`src/rtl/uart_sha_pkg.sv`:
```
// ---------------------------------------------------------------------------
// uart_sha_pkg
// Shared definitions for the host side of the UART SHA-256d mining protocol:
// command/reply byte values, job length, FSM state and error-code enums, the
// packed job record and a helper that returns job byte N in wire order.
// ---------------------------------------------------------------------------
package uart_sha_pkg;

    localparam logic [7:0] CMD_RESET  = 8'h52;  // 'R'
    localparam logic [7:0] CMD_HELLO  = 8'h48;  // 'H'
    localparam logic [7:0] ACK_RESET  = 8'h4F;  // 'O'
    localparam logic [7:0] ACK_HELLO  = 8'h31;  // '1'
    localparam logic [7:0] ACK_START  = 8'h53;  // 'S'
    localparam logic [7:0] ACK_RESULT = 8'h59;  // 'Y'
    localparam logic [7:0] NAK_UPPER  = 8'h45;  // 'E'
    localparam logic [7:0] NAK_LOWER  = 8'h65;  // 'e'

    localparam int JOB_BYTES = 136;

    typedef enum logic [3:0] {
        S_IDLE,
        S_TX_RST,
        S_WAIT_O,
        S_TX_HELLO,
        S_WAIT_1,
        S_TX_JOB,
        S_WAIT_S,
        S_WAIT_Y,
        S_RX_NONCE
    } state_e;

    typedef enum logic [1:0] {
        ERR_NONE       = 2'd0,
        ERR_UNEXPECTED = 2'd1,
        ERR_TIMEOUT    = 2'd2,
        ERR_REMOTE     = 2'd3
    } err_code_e;

    // Field order is chosen so that the flattened record is exactly the wire
    // order: data occupies the least significant bytes, position the top.
    typedef struct packed {
        logic [31:0]  position;
        logic [31:0]  nonce_base;
        logic [255:0] target;
        logic [255:0] state;
        logic [511:0] data;
    } job_t;

    function automatic logic [7:0] job_byte(input logic [7:0] idx, input job_t fields);
        logic [JOB_BYTES*8-1:0] flat;
        flat = fields;
        return flat[{idx, 3'b000} +: 8];
    endfunction

endpackage

```
`src/rtl/uart_sha_host_if.sv`:
```
// ---------------------------------------------------------------------------
// uart_sha_host_if
// Bundles the job hand-off, byte-stream UART side and result/error reporting
// of uart_sha_host.
//   slave  : view used by uart_sha_host (accepts jobs, drives tx, reports)
//   master : view used by job logic / UART models around it
// ---------------------------------------------------------------------------
interface uart_sha_host_if;
    import uart_sha_pkg::*;

    logic         job_valid;
    logic         job_ready;
    logic [511:0] job_data;
    logic [255:0] job_state;
    logic [255:0] job_target;
    logic [31:0]  job_nonce_base;
    logic [31:0]  job_position;
    logic [7:0]   tx_data;
    logic         tx_valid;
    logic         tx_ready;
    logic [7:0]   rx_data;
    logic         rx_valid;
    logic         res_valid;
    logic [31:0]  res_nonce;
    logic         err_valid;
    err_code_e    err_code;
    logic [7:0]   err_byte;
    logic         busy;

    modport slave (
        input  job_valid, job_data, job_state, job_target, job_nonce_base, job_position,
        input  tx_ready, rx_data, rx_valid,
        output job_ready, tx_data, tx_valid,
        output res_valid, res_nonce, err_valid, err_code, err_byte, busy
    );

    modport master (
        output job_valid, job_data, job_state, job_target, job_nonce_base, job_position,
        output tx_ready, rx_data, rx_valid,
        input  job_ready, tx_data, tx_valid,
        input  res_valid, res_nonce, err_valid, err_code, err_byte, busy
    );
endinterface

```
`src/rtl/uart_sha_host.sv`:
```
// ---------------------------------------------------------------------------
// uart_sha_host
// Host-side initiator: takes one job, sends 'R' (wait 'O'), 'H' (wait '1'),
// streams the 136-byte job (wait 'S', then 'Y'), collects a 4-byte nonce.
// Ports:
//   clk     clock
//   in_rst  synchronous active-high reset (aborts a job silently)
//   bus     uart_sha_host_if.slave: job in, tx/rx byte streams, result/error
// Parameters:
//   ACK_TIMEOUT     cycles allowed per reply / nonce byte (0 = never)
//   RESULT_TIMEOUT  cycles allowed from 'S' to 'Y' (0 = never)
// ---------------------------------------------------------------------------
module uart_sha_host
    import uart_sha_pkg::*;
#(
    parameter int unsigned ACK_TIMEOUT    = 100_000,
    parameter int unsigned RESULT_TIMEOUT = 0
) (
    input  logic           clk,
    input  logic           in_rst,
    uart_sha_host_if.slave bus
);

    localparam logic [31:0] ACK_LOAD    = 32'(ACK_TIMEOUT);
    localparam logic [31:0] RESULT_LOAD = 32'(RESULT_TIMEOUT);
    localparam logic [7:0]  LAST_BYTE   = 8'(JOB_BYTES - 1);

    state_e      r_state, w_state_next;
    job_t        r_job, w_job_next;
    logic [7:0]  r_tx_data, w_tx_data_next;
    logic        r_tx_valid, w_tx_valid_next;
    logic [7:0]  r_byte_cnt, w_byte_cnt_next;
    logic [1:0]  r_nonce_cnt, w_nonce_cnt_next;
    logic [31:0] r_tmo, w_tmo_next;
    logic        r_res_valid, w_res_valid_next;
    logic [31:0] r_res_nonce, w_res_nonce_next;
    logic        r_err_valid, w_err_valid_next;
    err_code_e   r_err_code, w_err_code_next;
    logic [7:0]  r_err_byte, w_err_byte_next;

    logic        w_in_wait, w_tmo_on, w_tmo_hit;
    logic        w_abort;
    err_code_e   w_abort_code;
    logic [7:0]  w_abort_byte;
    logic [7:0]  w_expect;

    always_comb begin
        w_state_next     = r_state;
        w_job_next       = r_job;
        w_tx_data_next   = r_tx_data;
        w_tx_valid_next  = r_tx_valid;
        w_byte_cnt_next  = r_byte_cnt;
        w_nonce_cnt_next = r_nonce_cnt;
        w_res_valid_next = 1'b0;
        w_res_nonce_next = r_res_nonce;
        w_err_valid_next = 1'b0;
        w_err_code_next  = r_err_code;
        w_err_byte_next  = r_err_byte;
        w_abort          = 1'b0;
        w_abort_code     = ERR_UNEXPECTED;
        w_abort_byte     = bus.rx_data;

        unique case (r_state)
            S_WAIT_O: w_expect = ACK_RESET;
            S_WAIT_1: w_expect = ACK_HELLO;
            S_WAIT_S: w_expect = ACK_START;
            default:  w_expect = ACK_RESULT;
        endcase

        // The counter holds the cycles left; it expires in the cycle it
        // would step from 1 to 0. A byte arriving that cycle still wins.
        w_in_wait  = (r_state == S_WAIT_O) || (r_state == S_WAIT_1) || (r_state == S_WAIT_S) ||
                     (r_state == S_WAIT_Y) || (r_state == S_RX_NONCE);
        w_tmo_on   = (r_state == S_WAIT_Y) ? (RESULT_TIMEOUT != 0) : (ACK_TIMEOUT != 0);
        w_tmo_hit  = w_in_wait && w_tmo_on && (r_tmo == 32'd1);
        w_tmo_next = (w_in_wait && w_tmo_on && (r_tmo != 32'd0)) ? r_tmo - 32'd1 : r_tmo;

        case (r_state)
            S_IDLE: begin
                if (bus.job_valid) begin
                    w_job_next       = {bus.job_position, bus.job_nonce_base, bus.job_target,
                                        bus.job_state, bus.job_data};
                    w_state_next     = S_TX_RST;
                    w_tx_valid_next  = 1'b1;
                    w_tx_data_next   = CMD_RESET;
                    w_res_nonce_next = '0;
                end
            end
            S_TX_RST, S_TX_HELLO, S_TX_JOB: begin
                // Any received byte while we are still talking is a protocol
                // violation, even if the tx handshake completes this cycle.
                if (bus.rx_valid) begin
                    w_abort = 1'b1;
                end else if (r_tx_valid && bus.tx_ready) begin
                    if ((r_state == S_TX_JOB) && (r_byte_cnt != LAST_BYTE)) begin
                        w_byte_cnt_next = r_byte_cnt + 8'd1;
                        w_tx_data_next  = job_byte(r_byte_cnt + 8'd1, r_job);
                    end else begin
                        w_tx_valid_next = 1'b0;
                        w_tmo_next      = ACK_LOAD;
                        if (r_state == S_TX_RST)        w_state_next = S_WAIT_O;
                        else if (r_state == S_TX_HELLO) w_state_next = S_WAIT_1;
                        else                            w_state_next = S_WAIT_S;
                    end
                end
            end
            S_WAIT_O, S_WAIT_1, S_WAIT_S, S_WAIT_Y: begin
                if (bus.rx_valid) begin
                    if (bus.rx_data == w_expect) begin
                        case (r_state)
                            S_WAIT_O: begin
                                w_state_next    = S_TX_HELLO;
                                w_tx_valid_next = 1'b1;
                                w_tx_data_next  = CMD_HELLO;
                            end
                            S_WAIT_1: begin
                                w_state_next    = S_TX_JOB;
                                w_byte_cnt_next = 8'd0;
                                w_tx_valid_next = 1'b1;
                                w_tx_data_next  = job_byte(8'd0, r_job);
                            end
                            S_WAIT_S: begin
                                w_state_next = S_WAIT_Y;
                                w_tmo_next   = RESULT_LOAD;
                            end
                            default: begin
                                w_state_next     = S_RX_NONCE;
                                w_nonce_cnt_next = 2'd0;
                                w_tmo_next       = ACK_LOAD;
                            end
                        endcase
                    end else begin
                        w_abort      = 1'b1;
                        w_abort_code = ((bus.rx_data == NAK_UPPER) || (bus.rx_data == NAK_LOWER))
                                       ? ERR_REMOTE : ERR_UNEXPECTED;
                    end
                end else if (w_tmo_hit) begin
                    w_abort      = 1'b1;
                    w_abort_code = ERR_TIMEOUT;
                    w_abort_byte = 8'h00;
                end
            end
            S_RX_NONCE: begin
                if (bus.rx_valid) begin
                    w_res_nonce_next[{r_nonce_cnt, 3'b000} +: 8] = bus.rx_data;
                    w_tmo_next = ACK_LOAD;
                    if (r_nonce_cnt == 2'd3) begin
                        w_res_valid_next = 1'b1;
                        w_state_next     = S_IDLE;
                    end else begin
                        w_nonce_cnt_next = r_nonce_cnt + 2'd1;
                    end
                end else if (w_tmo_hit) begin
                    w_abort      = 1'b1;
                    w_abort_code = ERR_TIMEOUT;
                    w_abort_byte = 8'h00;
                end
            end
            default: w_state_next = S_IDLE;
        endcase

        if (w_abort) begin
            w_state_next     = S_IDLE;
            w_tx_valid_next  = 1'b0;
            w_err_valid_next = 1'b1;
            w_err_code_next  = w_abort_code;
            w_err_byte_next  = w_abort_byte;
        end
    end

    always_ff @(posedge clk) begin
        if (in_rst) begin
            r_state     <= S_IDLE;
            r_job       <= '0;
            r_tx_data   <= '0;
            r_tx_valid  <= 1'b0;
            r_byte_cnt  <= '0;
            r_nonce_cnt <= '0;
            r_tmo       <= '0;
            r_res_valid <= 1'b0;
            r_res_nonce <= '0;
            r_err_valid <= 1'b0;
            r_err_code  <= ERR_NONE;
            r_err_byte  <= '0;
        end else begin
            r_state     <= w_state_next;
            r_job       <= w_job_next;
            r_tx_data   <= w_tx_data_next;
            r_tx_valid  <= w_tx_valid_next;
            r_byte_cnt  <= w_byte_cnt_next;
            r_nonce_cnt <= w_nonce_cnt_next;
            r_tmo       <= w_tmo_next;
            r_res_valid <= w_res_valid_next;
            r_res_nonce <= w_res_nonce_next;
            r_err_valid <= w_err_valid_next;
            r_err_code  <= w_err_code_next;
            r_err_byte  <= w_err_byte_next;
        end
    end

    assign bus.job_ready = (r_state == S_IDLE);
    assign bus.busy      = (r_state != S_IDLE);
    assign bus.tx_data   = r_tx_data;
    assign bus.tx_valid  = r_tx_valid;
    assign bus.res_valid = r_res_valid;
    assign bus.res_nonce = r_res_nonce;
    assign bus.err_valid = r_err_valid;
    assign bus.err_code  = r_err_code;
    assign bus.err_byte  = r_err_byte;

endmodule

```
`src/flat_wrapper.sv`:
```
// flat-port wrapper written by rule: the top's interface ports become plain ports
module uart_sha_host_flat import uart_sha_pkg::*;
#(
    parameter int unsigned ACK_TIMEOUT    = 100_000,
    parameter int unsigned RESULT_TIMEOUT = 0
)
  (clk, in_rst, bus_job_valid, bus_job_data, bus_job_state, bus_job_target, bus_job_nonce_base, bus_job_position, bus_tx_ready, bus_rx_data, bus_rx_valid, bus_job_ready, bus_tx_data, bus_tx_valid, bus_res_valid, bus_res_nonce, bus_err_valid, bus_err_code, bus_err_byte, bus_busy);
  uart_sha_host_if bus_i ();
  input  logic clk;
  input  logic in_rst;
  input wire logic [$bits(bus_i.job_valid)-1:0] bus_job_valid;
  input wire logic [$bits(bus_i.job_data)-1:0] bus_job_data;
  input wire logic [$bits(bus_i.job_state)-1:0] bus_job_state;
  input wire logic [$bits(bus_i.job_target)-1:0] bus_job_target;
  input wire logic [$bits(bus_i.job_nonce_base)-1:0] bus_job_nonce_base;
  input wire logic [$bits(bus_i.job_position)-1:0] bus_job_position;
  input wire logic [$bits(bus_i.tx_ready)-1:0] bus_tx_ready;
  input wire logic [$bits(bus_i.rx_data)-1:0] bus_rx_data;
  input wire logic [$bits(bus_i.rx_valid)-1:0] bus_rx_valid;
  output wire logic [$bits(bus_i.job_ready)-1:0] bus_job_ready;
  output wire logic [$bits(bus_i.tx_data)-1:0] bus_tx_data;
  output wire logic [$bits(bus_i.tx_valid)-1:0] bus_tx_valid;
  output wire logic [$bits(bus_i.res_valid)-1:0] bus_res_valid;
  output wire logic [$bits(bus_i.res_nonce)-1:0] bus_res_nonce;
  output wire logic [$bits(bus_i.err_valid)-1:0] bus_err_valid;
  output wire logic [$bits(bus_i.err_code)-1:0] bus_err_code;
  output wire logic [$bits(bus_i.err_byte)-1:0] bus_err_byte;
  output wire logic [$bits(bus_i.busy)-1:0] bus_busy;
  assign bus_i.job_valid = bus_job_valid;
  assign bus_i.job_data = bus_job_data;
  assign bus_i.job_state = bus_job_state;
  assign bus_i.job_target = bus_job_target;
  assign bus_i.job_nonce_base = bus_job_nonce_base;
  assign bus_i.job_position = bus_job_position;
  assign bus_i.tx_ready = bus_tx_ready;
  assign bus_i.rx_data = bus_rx_data;
  assign bus_i.rx_valid = bus_rx_valid;
  assign bus_job_ready = bus_i.job_ready;
  assign bus_tx_data = bus_i.tx_data;
  assign bus_tx_valid = bus_i.tx_valid;
  assign bus_res_valid = bus_i.res_valid;
  assign bus_res_nonce = bus_i.res_nonce;
  assign bus_err_valid = bus_i.err_valid;
  assign bus_err_code = bus_i.err_code;
  assign bus_err_byte = bus_i.err_byte;
  assign bus_busy = bus_i.busy;
  uart_sha_host #(.ACK_TIMEOUT(ACK_TIMEOUT), .RESULT_TIMEOUT(RESULT_TIMEOUT)) u_core (.clk(clk), .in_rst(in_rst), .bus(bus_i));
endmodule
```
`config.mk`:
```
export PLATFORM = asap7
export DESIGN_NAME = uart_sha_host_flat
export DESIGN_NICKNAME = d
export VERILOG_FILES = /design/src/rtl/uart_sha_pkg.sv /design/src/rtl/uart_sha_host_if.sv /design/src/rtl/uart_sha_host.sv /design/src/flat_wrapper.sv
export SDC_FILE = /design/constraint.sdc
export NUM_CORES = 2
export LEC_CHECK = 0
export ABC_AREA = 1
export BUFFER_PORTS_ARGS = -buffer_cell BUFx2_ASAP7_75t_R
export CORE_MARGIN = 1.5
export CORE_UTILIZATION = 54
export CORNER = TC
export CTS_CLUSTER_DIAMETER = 10
export DETAILED_ROUTE_END_ITERATION = 16
export PLACE_DENSITY = 0.89
export SLEW_MARGIN = 20
export SYNTH_ARGS = -nofsm -noshare
export SYNTH_HDL_FRONTEND = slang
export SYNTH_SLANG_ARGS = --single-unit
```
`constraint.sdc`:
```
# times in ps, capacitances in fF
create_clock -name clk -period 443 [get_ports clk]
set_input_delay 22.15 -clock clk [delete_from_list [all_inputs] [get_ports clk]]
set_output_delay 22.15 -clock clk [all_outputs]
set_load 0.5 [all_outputs]
```
==> impl_metrics.toml <==
[detailed_routing]
wl_m4_mm = 7.54
firstDrtPassIters = 6
num_vias = 95500
drt_iter0_markers = 3207
drc = 0
viasPerCell = 8.67
wl_m2_mm = 9.75
m3RoutedLength_mm = 19.6
final_antenna_net_count = 0
drt_wl_total_mm = 41.5
wl_per_cell_um = 3.77

[floorplanning]
io_pins = 1156
core_sq_um = 1580
die-area_sq_um = 1830
rows = 147
start_util = 0.542
fp.dieW_um = 42.8
die_y_um = 42.8

[critical_path]
required_ps = 541
reg2reg_from = "u_core.r_state[1]$_SDFFE_PP0P_"
worst-r2r-cell-count = 9
crit-reg2reg-capture = "u_core.r_job[134]$_SDFFE_PP0P_"
start_kind = "register"
critPathTopFamily = "simple AND/OR/NAND/NOR gates"
crit_buf_inv = 4
critPathMaxFanout = 112
worstSetupEndpointType = "register"
r2r_slack_ps = -62
arrival_ps = 603
critical_path_class = "reg -> reg"
worstPathCellList = "NAND2x2, INVx2, AND3x1, NAND2x2, BUFx24, BUFx24, NAND2x1, OA211x2, BUFx2"
slowest_stage = "DFFHQNx1"
slowest_delay_ps = 82

[pwr]
p_per_area_nw_per_um2 = 11700
p_total_mw = 14.3
cellLeakagePower_nw = 1110
vdd_drop_max_uv = 6390

[placed_design]
dp_worst_setup_slack_ps = -10.1
numPortBuffers = 1155
hpwl_mm = 21.3
place_congestion = 0.630
place_area_sq_um = 936
dpl.cell_count = 7510

[clock_network]
clk_latency_ps = 121
cts_sinks = 1187
cts_tree = "done"
numCtsBuffers = 70
clk_pin_slew_ps = 21
clockRootBuffer = "BUFx8"
clock_path_buffers = 3
htreeDepth = 3

[layout]
layout_common_cells = "BUFx2, NAND2x1, DFFHQNx1"
area_growth_pct = 42.0
final_nets = 11700
stdcell_area_sq_um = 1220
drive_gt1_frac = 0.598
n_antenna_cell = 0
final_common_cell = "BUFx2"
stdcell_count = 11000
utilization = 0.770

[timing]
fin_setup_tns_ps = -1208
grt_setup_unrepaired = "yes"
period_needed_ps = 505
worstMarginPinSlew_ps = 322
clock.fmax_mhz = 1980
holdWs_ps = -36.6
slew_viol_final = 8
setup_viol = 50
skew_ps = 19.5
finalCritPeriodShare = 1.14
max_slew_margin = -0.00642
layout_setup_ws_ps = -62.1
hold_viol = 737

[synth]
synthDistinctLibCells = 40
synth_area_per_cell_sq_um = 0.135
ys_seq_area_frac = 0.404
netlist_area_sq_um = 856
synthCells = 6348
synth_top_flop_cell = "DFFHQNx1"
ys_top_cells_by_area = "DFFHQNx1, OA211x2, NAND2x1"
ys_seq_elements = 1187
yosys_warnings = 1
synth.top_cell.area_share = 0.404
yosysTopAreaCell = "DFFHQNx1"
ys_async_sr_fraction = 0
syn_nets = 7449

[global_routing]
grt.total_usage = 0.206
grt_pass1_wl_mm = 46.0
grt_overflow = 0
grt_start_max_net_pins = 133
grt_pass1_vias = 70800

[worst_hold_path]
hold_class = "in -> reg"
holdPathStages = 4
hold_start = "bus_rx_data[6]"
min_to = "u_core.bus.err_byte[6]$_SDFFE_PP0P_"

[flow_run]
maxCapViolCount = 0

[outcome]
status = "finished, violations left"
failed_checks = "hold timing, slew limit, setup timing"
## routing by layer
layer,part of all wire,track usage,up-vias
M4,0.18,0.103,3585
M5,0.11,0.0980,76
M3,0.47,0.412,14400
M6,0.00094,0.000167,6
M2,0.24,0.396,46900
M1,-,-,30500
M7,0.00027,0.000899,-
## what timing repair did
action | 4_1_cts | 5_1_grt
gates cloned | 0 | 3
gates resized for setup | 2 | 37
hold endpoints to repair | 1132 | 1119
hold buffers | 1527 | 1836
endpoints found under the setup margin | 7 | 9
setup buffers | 0 | 13
pin swaps | 0 | 48
## cell families after synthesis
| kind of cell | Yosys count | synth area share |
|---|---|---|
| XOR/XNOR | 26 | 0.00487 |
| buffers and inverters | 830 | 0.0635 |
| AND/OR/NAND/NOR | 2049 | 0.217 |
| AO/OA/AOI/OAI | 2256 | 0.310 |
| flip-flops | 1187 | 0.404 |
## final cells by class
type | count | area (sq um)
Inverter | 249 | 11.3
Timing Repair Buffer | 4753 | 360
Clock inverter | 21 | 4.58
Fill cell | 4362 | 364
Sequential cell | 1187 | 346
Tap cell | 368 | 10.7
Multi-Input combinational cell | 4331 | 457
Clock buffer | 102 | 26.1
## registers in the layout, indices dropped and copies added, names as in the netlist
| signal | count |
|---|---|
| u_core.r_job | 1088 |
| u_core.bus.res_nonce | 32 |
| u_core.r_tmo | 32 |
| u_core.bus.err_byte | 8 |
| u_core.bus.tx_data | 8 |
| u_core.r_byte_cnt | 8 |
| u_core.r_state | 4 |
| u_core.bus.err_code | 2 |
| u_core.r_nonce_cnt | 2 |
| u_core.bus.err_valid | 1 |
| u_core.bus.res_valid | 1 |
| u_core.bus.tx_valid | 1 |
## worst reg2reg max path: stages, from the launching register on
cell and delay, ps:
DFFHQNx1 82, NAND2x2 18, INVx2 11, AND3x1 43
NAND2x2 20, BUFx24 33, BUFx24 57, NAND2x1 164
OA211x2 42, BUFx2 23
## cells in the mapped netlist, types with 27 or more instances
| cell | count |
|---|---|
| AND2x2 | 69 |
| AND3x1 | 47 |
| AO21x1 | 73 |
| AO22x1 | 45 |
| AOI21x1 | 266 |
| AOI22x1 | 115 |
| BUFx2 | 542 |
| BUFx3 | 27 |
| DFFHQNx1 | 1187 |
| INVx1 | 241 |
| NAND2x1 | 1286 |
| NAND3x1 | 58 |
| NOR2x1 | 504 |
| OA211x2 | 1004 |
| OA21x2 | 304 |
| OA22x2 | 37 |
| OAI21x1 | 302 |
| OAI22x1 | 85 |
| OR3x1 | 28 |
## report_power, final
part | internal, mW | switching (mW) | total, mW
logic | 2.92 | 3.29 | 6.21
registers | 4.63 | 0.835 | 5.46
clock network | 1.27 | 1.31 | 2.58
## worst max path at each step
stage | cells past startpoint | from | to
finish | 9 | u_core.r_state[1]$_SDFFE_PP0P_ | u_core.r_job[134]$_SDFFE_PP0P_
global route | 12 | u_core.r_byte_cnt[1]$_SDFFE_PP0P_ | u_core.bus.tx_data[5]$_SDFFE_PP0P_
CTS | 14 | u_core.r_byte_cnt[1]$_SDFFE_PP0P_ | u_core.bus.tx_data[3]$_SDFFE_PP0P_
detailed placement | 12 | u_core.r_byte_cnt[0]$_SDFFE_PP0P_ | u_core.bus.tx_data[0]$_SDFFE_PP0P_
global placement | 12 | u_core.r_byte_cnt[0]$_SDFFE_PP0P_ | u_core.bus.tx_data[0]$_SDFFE_PP0P_
floorplan | 13 | u_core.r_state[3]$_SDFFE_PP0P_ | u_core.bus.err_byte[0]$_SDFFE_PP0P_
Power figures use the tool's default switching activity.
